$ cat src/rtl/clk_div_multi.sv
// ---------------------------------------------------------------------------
// clk_div_multi
//
// Purpose:
//   Multi-channel programmable tick generator. Each of NUM_CH channels counts
//   system clocks and produces either a one-cycle strobe every N+1 cycles
//   (pulse mode) or a 50 % square wave with period 2(N+1) (square mode).
//   New divisor/mode values are loaded through a per-channel shadow register.
//   They are committed only at a period boundary, or immediately on the next
//   cycle if the channel is disabled, so a running output never glitches.
//
// Optional feature macro:
//   CLK_DIV_MULTI_SYNC_EN - adds sync_i, a strobe that restarts every channel
//                           in phase and commits any pending shadow values.
//
// Parameters:
//   NUM_CH   number of channels (>= 1)
//   CNT_W    counter / divisor width
//   DEF_DIV  divisor loaded into every channel at reset
//   DEF_MODE mode loaded into every channel at reset (0 pulse, 1 square)
//
// Ports:
//   clk       in   system clock
//   rst       in   synchronous active-high reset
//   ch_en     in   [NUM_CH]  per-channel run enable
//   ld_valid  in   load request
//   ld_ready  out  load accepted this cycle (combinational on ld_ch)
//   ld_ch     in   [CH_W]    target channel of the load
//   ld_div    in   [CNT_W]   new divisor N (period = N+1 cycles)
//   ld_mode   in   new mode
//   out_o     out  [NUM_CH]  registered per-channel outputs
//   sync_i    in   phase-align strobe (CLK_DIV_MULTI_SYNC_EN only)
// ---------------------------------------------------------------------------
module clk_div_multi #(
  parameter  int NUM_CH   = 4,
  parameter  int CNT_W    = 16,
  parameter  int DEF_DIV  = 2499,
  parameter  int DEF_MODE = 0,
  localparam int CH_W     = (NUM_CH > 1) ? $clog2(NUM_CH) : 1
) (
  input  logic              clk,
  input  logic              rst,
  input  logic [NUM_CH-1:0] ch_en,
  input  logic              ld_valid,
  output logic              ld_ready,
  input  logic [CH_W-1:0]   ld_ch,
  input  logic [CNT_W-1:0]  ld_div,
  input  logic              ld_mode,
  output logic [NUM_CH-1:0] out_o
`ifdef CLK_DIV_MULTI_SYNC_EN
  ,
  input  logic              sync_i
`endif
);

  // Per-channel state
  logic [CNT_W-1:0]  r_cnt     [NUM_CH];
  logic [CNT_W-1:0]  r_div_act [NUM_CH];
  logic [CNT_W-1:0]  r_div_sh  [NUM_CH];
  logic [NUM_CH-1:0] r_mode_act;
  logic [NUM_CH-1:0] r_mode_sh;
  logic [NUM_CH-1:0] r_pend;
  logic [NUM_CH-1:0] r_out;

  // Decoded control
  logic              w_sync;
  logic [NUM_CH-1:0] w_sel;       // ld_ch addresses this channel
  logic [NUM_CH-1:0] w_take;      // load transfer into this channel
  logic [NUM_CH-1:0] w_bnd;       // period boundary this cycle
  logic [NUM_CH-1:0] w_hold;      // channel held in restart (disabled/sync)
  logic [NUM_CH-1:0] w_apply;     // commit shadow -> active this cycle
  logic [NUM_CH-1:0] w_mode_nxt;  // mode governing the period that starts

`ifdef CLK_DIV_MULTI_SYNC_EN
  assign w_sync = sync_i;
`else
  assign w_sync = 1'b0;
`endif

  // An out-of-range ld_ch selects no channel, so it sees ld_ready=1 and the
  // transfer lands nowhere.
  assign ld_ready = ~|(w_sel & r_pend);
  assign out_o    = r_out;

  // NOTE: every signal assigned in an always_comb gets a value on every path
  // (here a default ahead of the loop), otherwise a latch is inferred.
  always_comb begin
    w_sel      = '0;
    w_take     = '0;
    w_bnd      = '0;
    w_hold     = '0;
    w_apply    = '0;
    w_mode_nxt = '0;
    for (int c = 0; c < NUM_CH; c++) begin
      w_sel[c]      = (ld_ch == CH_W'(c));
      w_take[c]     = ld_valid && ld_ready && w_sel[c];
      w_hold[c]     = w_sync || !ch_en[c];
      w_bnd[c]      = !w_hold[c] && (r_cnt[c] == r_div_act[c]);
      // Uses the registered pend only: a load accepted in this same cycle
      // waits for the following boundary.
      w_apply[c]    = r_pend[c] && (w_hold[c] || w_bnd[c]);
      w_mode_nxt[c] = r_pend[c] ? r_mode_sh[c] : r_mode_act[c];
    end
  end

  // NOTE: sequential state uses non-blocking assignments so every register
  // samples the pre-edge values regardless of statement order.
  always_ff @(posedge clk) begin
    if (rst) begin
      // NOTE: these arrays are a handful of flops per channel, not a RAM, so
      // resetting them is cheap and keeps the shadow registers defined.
      for (int c = 0; c < NUM_CH; c++) begin
        r_cnt[c]     <= '0;
        r_div_act[c] <= CNT_W'(DEF_DIV);
        r_div_sh[c]  <= CNT_W'(DEF_DIV);
      end
      r_mode_act <= {NUM_CH{DEF_MODE != 0}};
      r_mode_sh  <= {NUM_CH{DEF_MODE != 0}};
      r_pend     <= '0;
      r_out      <= '0;
    end else begin
      for (int c = 0; c < NUM_CH; c++) begin
        // Shadow commit. A transfer is only possible when pend is clear, so
        // commit and capture never target the same channel in one cycle.
        if (w_apply[c]) begin
          r_div_act[c]  <= r_div_sh[c];
          r_mode_act[c] <= r_mode_sh[c];
          r_pend[c]     <= 1'b0;
        end
        if (w_take[c]) begin
          r_div_sh[c]  <= ld_div;
          r_mode_sh[c] <= ld_mode;
          r_pend[c]    <= 1'b1;
        end

        // Counter and output
        if (w_hold[c]) begin
          r_cnt[c] <= '0;
          r_out[c] <= 1'b0;
        end else if (w_bnd[c]) begin
          r_cnt[c] <= '0;
          // The mode of the period being entered decides the boundary
          // output, so a square->pulse switch emits its pulse right here.
          r_out[c] <= w_mode_nxt[c] ? ~r_out[c] : 1'b1;
        end else begin
          r_cnt[c] <= r_cnt[c] + CNT_W'(1);
          if (!r_mode_act[c]) r_out[c] <= 1'b0;
        end
      end
    end
  end

endmodule

$ cat config.mk
export PLATFORM = asap7
export DESIGN_NAME = clk_div_multi
export DESIGN_NICKNAME = d
export VERILOG_FILES = /design/src/rtl/clk_div_multi.sv
export SDC_FILE = /design/constraint.sdc
export NUM_CORES = 1
export LEC_CHECK = 0
export ABC_AREA = 1
export BUFFER_PORTS_ARGS = -buffer_cell BUFx2_ASAP7_75t_R
export CAP_MARGIN = 30
export CORE_MARGIN = 1.5
export CORE_UTILIZATION = 65
export CORNER = TC
export CTS_CLUSTER_DIAMETER = 10
export DETAILED_ROUTE_END_ITERATION = 8
export PLACE_DENSITY = 0.85
export SYNTH_ARGS = -nofsm -noshare
export SYNTH_HDL_FRONTEND = slang
export SYNTH_SLANG_ARGS = --single-unit
$ cat constraint.sdc
# times in ps, capacitances in fF
create_clock -name clk -period 500 [get_ports clk]
set_input_delay 75 -clock clk [delete_from_list [all_inputs] [get_ports clk]]
set_output_delay 75 -clock clk [all_outputs]
set_load 2 [all_outputs]
Yosys cells after proc, flatten, opt, wreduce, memory -nomap -nowiden --
Memories as Yosys holds them, arrays and structs flattened. Index checks and enable logic that the tools add are counted.
Cells by class: muxes and demuxes 114, reductions and logical operators 32, add/subtract/negate cells 4, bitwise operators 29, eq/ne operators 11
Operator list (count):
- 2-to-1 mux 16 bit | 20
- 2-to-1 mux 1 bit | 94
- adder 16 x 1 -> 16 bit, second input constant | 4
- == test 16 bit | 4
- bitwise OR 1 bit | 20
- logical AND 1 bit | 13
- != test 2 x 1 -> 1 bit, second input constant | 4
- NOT 1 bit | 8
- nonzero test 2 bit | 4
- OR reduction 2 bit | 4
- logical NOT 1 bit | 5
- AND 4 bit | 1
- == test 2 bit, second input constant | 2
- logical OR 1 bit | 4
- OR reduction 4 bit | 1
- == test 2 x 1 -> 1 bit, second input constant | 1
- logical NOT 2 bit | 1
Storage, ports and cells: output and inout port bits 5, memory bits (writable) 192, input port bits 26, register bits after elaboration 16, memories kept 3, word-level logic and storage cells 209
Memories:
- r_cnt | depth 4, bits a word 16, rd ports 4, clocked after Yosys merged registers in 0, write ports 4, RTL line 57 | logic [CNT_W-1:0] r_cnt [NUM_CH];
- r_div_act | depth 4, bits a word 16, rd ports 4, clocked after Yosys merged registers in 0, write ports 4, RTL line 58 | logic [CNT_W-1:0] r_div_act [NUM_CH];
- r_div_sh | depth 4, bits a word 16, rd ports 4, clocked after Yosys merged registers in 0, write ports 4, RTL line 59 | logic [CNT_W-1:0] r_div_sh [NUM_CH];

Logic depth before layout (Yosys ltp) --
Gate-level depths: netlist of the first run.
depth after elaboration 10, depth in mapped cells 11, gate-level depth less buffers 10

Worst setup path before layout of the first run --
No wires, ideal clock.
kind register to register, start mem r_cnt[0][10], end mem r_div_act[0][15], clock period less this slack 289.7 ps, data required time 479.3 ps, setup slack 210.3 ps, cell stages (with the launch flop) 10, arrival time 269.0 ps, cell sequence DFFHQNx1 > XOR2x1 > NOR2x1 > NAND2x1 > NOR2x2 > NAND2x2 > AOI21x1 > BUFx12f > NAND3x2 > NAND2x2
RTL lines (RTL line):
- start, declared | 57
- end, declared | 58

Worst setup path in the final report of the first run --
start reg r_pend[1], end out ld_ready
On the way: longest elaborated chain between the ends 3
RTL lines:
- start, declared | RTL line 62 | logic [NUM_CH-1:0] r_pend;
- start signal, assigned | RTL line 119 | r_pend <= '0;
- start signal, assigned by index | RTL line 128 | r_pend[c] <= 1'b0;
- start signal, assigned by index | RTL line 133 | r_pend[c] <= 1'b1;
- AND 4 bit | RTL line 82 | assign ld_ready = ~|(w_sel & r_pend);
- OR reduction 4 bit | RTL line 82
- logical NOT 1 bit | RTL line 82
- end, declared | RTL line 45 | output logic ld_ready,
Every way passes these cells.

==> run_results.csv, run 1 <==
group,metric,value,unit
worst_setup_path,worst-r2r-setup-slack,171,ps
yosys,synth-warning-count,1,
route,wl,2.46,mm
global_routing,gr-total-overflow,0,
clocking,cts_buffers,26,
worst_hold_path,hold_path.class,"in2reg",
finish,fillerInstances,1228,
route,drt_iter0_drc,96,
worst_setup_path,timing.critical_path.slowest_cell_delay,84,ps
clocking,htree_levels,1,
global_routing,grt_pass1_wl,4.12,mm
timing,max_freq,2880,MHz
power,worst_case_vdd_ir_drop,3030,uV
global_routing,first_global_vias,8964,
worst_setup_path,setup.worst_path.end,"ld_ready",
worst_setup_path,critPathLaunch,"r_pend[1]",
worst_setup_path,path_buf_inv,1,
placed_design,routabilityCongestion,0.556,
yosys,synth_cell_type_count,36,
route,detail_route.wl_per_cell,1.72,um
clocking,insertion_delay,98,ps
timing,timing.final.crit_period,347,ps
yosys,syn_avg_cell_area,0.133,um2
worst_setup_path,critical_path_class,"reg2out",
finish,seqCellArea,60.7,um2
worst_setup_path,reg2reg_depth,7,
finish,relative_area_change_from_synthesis_to_final_layout,5.45,%
timing,report.final.setup_viol,0,
finish,final_nets,1323,
yosys,async_flop_share,0,
finish,antennaDiodeCount,0,
status,outcome,"complete, no violations",
timing,post-route-period-util,0.694,
clocking,cts_hold_repair.buffers,0,
route,postRouteAntennaNets,0,
worst_setup_path,worstPathArrival,272,ps
clocking,clock-sinks,208,
timing,hold_viol,0,
yosys,postSynthNetCount,1286,
worst_setup_path,worst_r2r_startpoint,"r_cnt[2][9]",
clocking,root_buffer,"BUFx4",
worst_setup_path,worst_ep_required_time,425,ps
timing,timing_worst_slew_pin_value,134,ps
worst_setup_path,cp_max_fo,6,
die,fp.dieW,19.1,um
worst_setup_path,largest_delay_share_family_worst_path,"flip-flops",
global_routing,gr-usage-all-layers,0.0832,
yosys,most_frequently_used_cell_type_in_the_post_synthesis_netlist,"NAND2x1",
timing,worst_hold_slack,17.1,ps
worst_hold_path,min_path_cells,3,
die,num_rows,59,
die,area_inside_the_core_boundary,255,um2
placed_design,place.detailed.hpwl,1.86,mm
timing,timing.slew.headroom,0.583,
route,detail_route.first_pass.iterations,3,
timing,grt_setup_unrepaired,"false",
route,avgViaCountPerCell,6.52,
worst_setup_path,worst_path_most_repeated_cell,"NOR2x1",
timing,setup_skew_after_layout,7.58,ps
clocking,cts.repair_timing.setup_buffer_count,0,
yosys,synth_top_area_cell,"DFFHQNx1",
placed_design,placement.io_buffers,30,
yosys,yosysSeqAreaShare,0.362,
worst_setup_path,critical_path.startpoint_type,"flop",
worst_setup_path,critical_path.slowest_cell,"DFFHQNx1",
worst_setup_path,setup.worst_path.end_class,"primary output",
route,via_count_of_the_routed_design,9336,
power,power.density,5880,nW/um2
yosys,post_synthesis_register_bit_count,208,
die,initial_core_util,0.657,
clocking,max-clock-path-buffers,3,
yosys,yosys_most_used_dff,"DFFHQNx1",
worst_setup_path,crit_chain,"NOR2x1 -> NOR2x1 -> AND2x4 -> BUFx2",
power,power_leakage,0.156,uW
die,fp.dieH,19.1,um
yosys,post_synth_main_area_contributors,"DFFHQNx1 36%, NAND2x1 11%, XOR2x2 6.6%",
yosys,synthesis.instances,1260,
clocking,tritoncts_clock_tree,"done",
finish,finalCoreUtilization,0.692,
finish,drive_gt1_frac,0.231,
timing,maxSlewViolCount,0,
worst_setup_path,timing.rr.end,"r_cnt[2][4]",
timing,fin_tns_setup,0,ps
die,die_ar,363,um2
worst_setup_path,path_length_in_cells_of_the_critical_path,4,
yosys,syn_area,168,um2
route,drc,0,
die,top_level_ports,31,
clocking,post_cts_resize_count,0,
yosys,synth.cells.most_frequent,"218 x NAND2x1, 212 x INVx1, 208 x DFFHQNx1, 116 x NOR2x1, 69 x XOR2x2",
job,maxCapViolations,0,
yosys,synth_largest_type_area_fraction,0.362,
global_routing,pin_count_of_the_biggest_net_entering_global_routing,21,
finish,multiInputGateArea,92.3,um2
clocking,clkTransAtPathRegs,15,ps
## state kept, by name, summed over array words and instances (netlist names)
signal      cells
r_mode_sh       4
r_div_act      64
out_o           4
r_div_sh       64
r_pend          4
r_mode_act      4
r_cnt          64
## report_power, final
group / internal (uW) / switching [uW] / total (uW)
clock: 245 / 174 / 419
sequential: 509 / 10.4 / 519
combinational: 37.5 / 64.9 / 102
total: 791 / 249 / 1040
## kinds of logic after synthesis
kind of cell,Yosys count,share of synthesized area
flip-flops,208,0.362
AO/OA/AOI/OAI,177,0.122
AND/OR/NAND/NOR,501,0.312
buffers and inverters,253,0.0882
XOR/XNOR,121,0.116
## per-stage QoR
| step | total power (uW) | instances | instance area, um2 | setup WS (ps) |
|---|---|---|---|---|
| after floorplan | 628 | 1260 | 168 | 210 |
| after global placement | 633 | 1380 | 169 | 137 |
| after detailed placement | 637 | 1387 | 170 | 133 |
| after CTS | 1040 | 1433 | 177 | 150 |
| after global routing | 1070 | 1433 | 177 | 141 |
| final | 1040 | 1433 | 177 | 153 |
## area by class of cell
type | count | share of cell area
timing repair buffer | 42 | 0.0223
sequential | 208 | 0.343
tap | 118 | 0.0194
multi-input combinational | 799 | 0.522
clock inverter | 1 | 0.000412
inverter | 220 | 0.0558
clock buffer | 45 | 0.0374
## per-layer routing
metal | wire (um) | track usage
M5 | 51 | 0.0144
M2 | 975 | 0.191
M3 | 1260 | 0.177
M6 | 0 | 0
M4 | 175 | 0.0193
M7 | 0 | 0
## how the worst min path moves through the flow
stage	end	startpoint	slack, ps
after floorplan	r_div_sh[0][0]	r_div_sh[0][0]	52
after global placement	r_div_sh[3][8]	r_div_sh[3][8]	54
after detailed placement	r_div_sh[0][11]	r_div_sh[0][11]	53
after CTS	r_div_sh[0][12]	ld_div[12]	15
after global routing	r_div_sh[3][1]	ld_div[1]	14
final	r_div_sh[3][1]	ld_div[1]	17
## worst register-to-register path, stage by stage (launching register included)
cell,delay [ps]
DFFHQNx1,73
XOR2x2,47
NOR2x1,12
NAND2x1,13
NOR2x1,20
AO21x1,66
INVx1,52
AND3x1,34
## layout by cell type, fill, tap and decap left out, types with 6 or more instances in the layout
master / instances
NAND2x1: 218
INVx1: 212
DFFHQNx1: 208
NOR2x1: 116
XOR2x2: 69
OAI21x1: 58
AOI21x1: 47
XNOR2x2: 47
BUFx2: 41
NAND3x1: 39
NAND2x2: 33
AO21x1: 33
AND3x1: 26
AOI22x1: 24
BUFx8: 24
AND2x2: 15
NOR2x2: 12
NAND3x2: 10
AND4x1: 8
OA21x2: 8
NOR3x1: 7
BUFx10: 7
INVx3: 6
(Power assumes the default switching activity.)
==> run 2, diff against run 1 <==
Settings changed: CORE_UTILIZATION 65 to 57, PLACE_DENSITY 0.85 to 0.79.
Clock period 500 ps to 290 ps, I/O delays scaled along.
==> run 2 against run 1 <==
Compared with the run above:
- clock skew grew 0.98 ps
- cell area grew 4.5%
- combinational power grew 93%
- worst setup slack lost 140 ps
- critical path depth did not move
- via count grew 3.0%
- routed wire length increased by 3.9%
- worst hold slack lost 13 ps
- clock-buffer cell count stayed put
- utilization is 5.8 points lower
- first-iteration DRC count rose by 66%
- critical endpoint unchanged
- largest cell class unchanged
- largest power group unchanged
==> run_results.csv, run 2 (synthesis results as in run 1) <==
group,metric,value,unit
global_routing,first_global_vias,9280,
timing,setup_skew_after_layout,8.57,ps
route,dr_wl_m3,1.29,mm
timing,timing.slew.headroom,0.698,
power,power_frac_comb,0.109,
placed_design,placed_cells_incl_taps,1460,
die,fp.dieW,20.2,um
status,outcome,"complete, no violations",
worst_setup_path,worstPathArrival,237,ps
placed_design,placement.io_buffers,30,
placed_design,pre_cts_ws,9.51,ps
finish,leading_cell_type_in_the_layout_fill_and_taps_excluded,"NAND2x1",
worst_setup_path,setup.worst_path.end_class,"primary output",
global_routing,gr-total-overflow,0,
clocking,root_buffer,"BUFx4",
timing,timing.final.crit_period,281,ps
global_routing,pin_count_of_the_biggest_net_entering_global_routing,23,
finish,largestRegisters,"r_cnt x64, r_div_act x64, r_div_sh x64",
worst_setup_path,largest_delay_share_family_worst_path,"flip-flops",
timing,final_critical_path_setup_slack,9.04,ps
route,avgViaCountPerCell,6.29,
route,via_count_of_the_routed_design,9618,
route,m4_wirelength,171,um
route,wl,2.56,mm
timing,post-route-period-util,0.969,
worst_setup_path,worst_path_most_repeated_cell,"NOR2x1",
worst_hold_path,hold_path.class,"in2reg",
timing,timing_worst_slew_pin_value,96.7,ps
finish,final_nets,1412,
worst_setup_path,timing.critical_path.slowest_cell_delay,65,ps
clocking,clkTransAtPathRegs,16,ps
finish,antennaDiodeCount,0,
placed_design,postPlaceCellArea,176,um2
die,num_rows,63,
die,initial_core_util,0.576,
power,switching_power,437,uW
power,power.density,9780,nW/um2
finish,multiInputGateArea,92.3,um2
clocking,tritoncts_clock_tree,"done",
power,power_leakage,0.169,uW
die,fp.dieH,20.2,um
global_routing,gr-usage-all-layers,0.0770,
worst_setup_path,critical_path.slowest_cell,"DFFHQNx1",
timing,fin_tns_setup,0,ps
route,detail_route.wl_per_cell,1.67,um
placed_design,place.detailed.hpwl,1.97,mm
job,maxCapViolations,0,
route,detail_route.wirelength.m2,1.03,mm
route,detail_route.first_pass.iterations,4,
timing,hold_viol,0,
finish,postLayoutCellArea,185,um2
power,clock_power_share,0.397,
clocking,insertion_delay,98,ps
timing,max_freq,3560,MHz
route,postRouteAntennaNets,0,
power,internal_power,1370,uW
power,power.sequential.fraction,0.495,
finish,stdcell_count,1530,
die,top_level_ports,31,
global_routing,grt_pass1_wl,4.26,mm
worst_setup_path,critical_path_class,"reg2out",
clocking,cts_buffers,26,
placed_design,routabilityCongestion,0.544,
die,die_ar,406,um2
finish,seqCellArea,60.7,um2
worst_setup_path,path_buf_inv,1,
timing,report.final.setup_viol,0,
die,area_inside_the_core_boundary,291,um2
worst_setup_path,cp_max_fo,2,
clocking,max-clock-path-buffers,3,
finish,relative_area_change_from_synthesis_to_final_layout,10.2,%
finish,drive_gt1_frac,0.280,
finish,layout.cells.most_common_list,"218 x NAND2x1, 212 x INVx1, 208 x DFFHQNx1",
worst_setup_path,worst_ep_required_time,247,ps
timing,maxSlewViolCount,0,
timing,grt_setup_unrepaired,"true",
route,drc,0,
power,power_switching_share,0.242,
clocking,clock-sinks,208,
worst_setup_path,crit_chain,"NOR2x1 -> NOR2x1 -> AND2x4 -> BUFx6f",
power,worst_case_vdd_ir_drop,5490,uV
worst_setup_path,critical_path.startpoint_type,"flop",
clocking,htree_levels,1,
route,drt_iter0_drc,159,
finish,fillerInstances,1445,
==> run 2: power by group through the flow <==
stage	Sequential [uW]	Combinational, uW	Clock (uW)
floorplan	918	165	0
global placement	921	189	0
detailed placement	921	191	0
CTS	895	197	723
global route	894	206	752
finish	894	197	717
==> run 2: cell type report <==
type / instances / share of cell area
repair buffers: 131 / 0.0636
inverters: 220 / 0.0534
clock buffers: 45 / 0.0353
multi-input cells: 799 / 0.499
flip-flops and latches: 208 / 0.328
well taps: 126 / 0.0199
clock inverters: 1 / 0.000394
==> run 2: per-layer routing <==
layer / vias to the layer above / part of all wire / track usage
M2: 5176 / 0.40 / 0.179
M4: 49 / 0.067 / 0.0162
M7: - / 0 / 0
M6: 0 / 0 / 0
M5: 0 / 0.022 / 0.0138
M3: 296 / 0.51 / 0.164
M1: 4097 / - / -
==> run 2: worst min-delay path, stage by stage <==
cell,delay [ps]
BUFx2,15
BUFx2,17
INVx1,23
AOI22x1,15
==> run 2: worst paths after layout <==
check	slack (ps)	to	start	depth (start not counted)
worst max-delay path	9	ld_ready	r_pend[1]	4
worst min-delay path	4	r_div_sh[1][0]	ld_div[0]	4
worst max register to register	10	r_cnt[3][9]	r_cnt[3][0]	9
worst min register to register	54	r_div_sh[3][8]	r_div_sh[3][8]	1
==> run 2: repair_timing <==
action	CTS	global route
setup buffers	1	0
hold buffers	23	0
setup endpoints to repair	1	1
endpoints found under the hold margin	80	0
gates resized for setup	0	3
pin swaps	0	4
==> run 2: through the flow <==
step	util	hold slack, ps	total power [uW]
6_report	0.635	4.25	1810
3_5_place_dp	0.606	53.3	1110
5_1_grt	0.635	0.107	1850
3_3_place_gp	0.606	53.3	1110
4_1_cts	0.635	0.392	1810
2_1_floorplan	-	52.2	1080
==> run 3, diff against run 2 <==
--- a/config.mk
+++ b/config.mk
@@ -8,6 +8,6 @@
 export ABC_AREA = 1
-export BUFFER_PORTS_ARGS = -buffer_cell BUFx2_ASAP7_75t_R
+export BUFFER_PORTS_ARGS = -buffer_cell BUFx3_ASAP7_75t_R
 export CAP_MARGIN = 30
 export CORE_MARGIN = 1.5
-export CORE_UTILIZATION = 57
+export CORE_UTILIZATION = 65
 export CORNER = TC
@@ -15,3 +15,3 @@
 export DETAILED_ROUTE_END_ITERATION = 8
-export PLACE_DENSITY = 0.79
+export PLACE_DENSITY = 0.85
 export SYNTH_ARGS = -nofsm -noshare
==> constraint.sdc (replaced) <==
# times in ps, capacitances in fF
create_clock -name clk -period 360 [get_ports clk]
set_input_delay 72 -clock clk [delete_from_list [all_inputs] [get_ports clk]]
set_output_delay 72 -clock clk [all_outputs]
set_load 2 [all_outputs]
==> run 3 against run 2 <==
Compared with the run above:
- critical path depth did not move
- clock power decreased by 27%
- die area decreased by 11%
- cell count fell by 6.1%
- utilization up 5.7 points
==> run_results.csv, run 3 (synthesis results as in run 1) <==
group,metric,value,unit
timing,maxSlewViolCount,0,
worst_setup_path,critical_path.slowest_cell,"DFFHQNx1",
worst_setup_path,critical_path.startpoint_type,"flop",
timing,timing.final.crit_period,328,ps
clocking,clock-sinks,208,
worst_setup_path,worstPathArrival,256,ps
worst_setup_path,critPathLaunch,"r_pend[2]",
timing,timing_worst_slew_pin_value,141,ps
route,postRouteAntennaNets,0,
status,outcome,"complete, no violations",
worst_setup_path,worst_path_most_repeated_cell,"NOR2x1",
power,total_power,1390,uW
route,detail_route.wl_per_cell,1.72,um
timing,max_freq,3050,MHz
worst_setup_path,worst_r2r_startpoint,"r_cnt[3][0]",
worst_setup_path,timing.critical_path.slowest_cell_delay,76,ps
clocking,clkTransAtPathRegs,15,ps
route,detail_route.wirelength.m2,971,um
worst_setup_path,path_length_in_cells_of_the_critical_path,4,
placed_design,routabilityCongestion,0.552,
finish,drive_gt1_frac,0.233,
route,highest_metal_layer_used_by_the_detailed_router,"M5",
worst_setup_path,worst-r2r-setup-slack,52,ps
placed_design,postPlaceCellArea,171,um2
worst_setup_path,crit_chain,"NOR2x1 -> NOR2x1 -> AND2x4 -> BUFx3",
timing,post-route-period-util,0.910,
timing,timing.slew.headroom,0.558,
clocking,root_buffer,"BUFx4",
timing,hold_viol,0,
timing,grt_setup_unrepaired,"false",
finish,layout.cells.most_common_list,"218 x NAND2x1, 212 x INVx1, 208 x DFFHQNx1",
route,dr_wl_m3,1.28,mm
worst_hold_path,startpoint_of_the_tightest_hold_check_path,"rst",
worst_setup_path,worst_ep_required_time,288,ps
die,num_rows,59,
placed_design,place.detailed.hpwl,1.87,mm
clocking,post_cts_resize_count,0,
worst_hold_path,hold_path.class,"in2reg",
die,top_level_ports,31,
timing,report.final.setup_viol,0,
worst_setup_path,timing.rr.end,"r_cnt[3][9]",
worst_setup_path,setup.worst_path.end,"ld_ready",
die,fp.dieH,19.1,um
placed_design,placement.io_buffers,30,
route,via_count_of_the_routed_design,9342,
power,worst_case_vdd_ir_drop,4250,uV
route,detail_route.first_pass.iterations,4,
die,fp.dieW,19.1,um
job,maxCapViolations,0,
die,area_inside_the_core_boundary,255,um2
worst_setup_path,critical_path_class,"reg2out",
route,wl,2.47,mm
finish,largestRegisters,"r_cnt x64, r_div_act x64, r_div_sh x64",
timing,fin_tns_setup,0,ps
worst_setup_path,cp_max_fo,5,
worst_setup_path,setup.worst_path.end_class,"primary output",
finish,relative_area_change_from_synthesis_to_final_layout,5.35,%
global_routing,first_global_vias,8960,
global_routing,gr-total-overflow,0,
worst_setup_path,reg2reg_depth,9,
clocking,htree_levels,1,
finish,final_nets,1327,
clocking,cts.repair_timing.setup_buffer_count,0,
finish,leading_cell_type_in_the_layout_fill_and_taps_excluded,"NAND2x1",
clocking,tritoncts_clock_tree,"done",
finish,antennaDiodeCount,0,
die,die_ar,363,um2
power,power.density,7870,nW/um2
timing,setup_skew_after_layout,8.76,ps
finish,postLayoutCellArea,177,um2
route,m4_wirelength,159,um
clocking,max-clock-path-buffers,3,
worst_setup_path,largest_delay_share_family_worst_path,"flip-flops",
global_routing,pin_count_of_the_biggest_net_entering_global_routing,45,
route,avgViaCountPerCell,6.51,
global_routing,gr-usage-all-layers,0.0825,
clocking,insertion_delay,98,ps
worst_setup_path,path_buf_inv,1,
global_routing,grt_pass1_wl,4.07,mm
clocking,cts_hold_repair.buffers,0,
route,drt_iter0_drc,133,
die,initial_core_util,0.657,
power,power_leakage,0.156,uW
route,drc,0,
clocking,cts_buffers,25,
run 3: changes by cell type in the layout (fill, tap and decap cells not counted), sizes merged:
cell,change
BUF,-86
run 3: stage by stage:
step | hold slack (ps) | setup slack, ps | util | cells
after floorplan | 52.2 | 70.3 | - | 1260
after global placement | 53.5 | 31.5 | 0.669 | 1392
after detailed placement | 53.7 | 26.1 | 0.669 | 1392
after CTS | 3.97 | 29.7 | 0.692 | 1436
after global routing | 1.98 | 19.7 | 0.692 | 1436
final | 7.33 | 32.5 | 0.692 | 1436
run 3: how the worst min path moves through the flow:
stage | cells past startpoint | end | slack [ps]
after floorplan | 1 | r_div_sh[0][0] | 52
after global placement | 1 | r_div_sh[3][11] | 54
after detailed placement | 1 | r_div_sh[2][8] | 54
after CTS | 2 | r_mode_act[1] | 4
after global routing | 2 | r_mode_act[1] | 2
final | 2 | r_mode_act[1] | 7
run 3: metal layers:
metal / GRT usage / vias up
M3: 0.177 / 267
M6: 0 / 0
M5: 0.0154 / 0
M1: - / 3925
M2: 0.188 / 5091
M7: 0 / -
M4: 0.0181 / 59
run 3: area by class of cell:
| class | instances | area, um2 |
|---|---|---|
| clock buffers | 43 | 5.77 |
| clock inverters | 1 | 0.0729 |
| fillers | 1248 | 78.7 |
| inverters | 220 | 9.86 |
| multi-input cells | 799 | 92.3 |
| flip-flops and latches | 208 | 60.7 |
| well taps | 118 | 3.44 |
| repair buffers | 47 | 4.64 |
run 3: power by group:
| part | switching (uW) | total [uW] | leakage, uW | internal [uW] |
|---|---|---|---|---|
| sequential | 13.7 | 720 | 0.0457 | 706 |
| clock | 238 | 526 | 0.00743 | 288 |
| combinational | 90.6 | 145 | 0.103 | 54.1 |
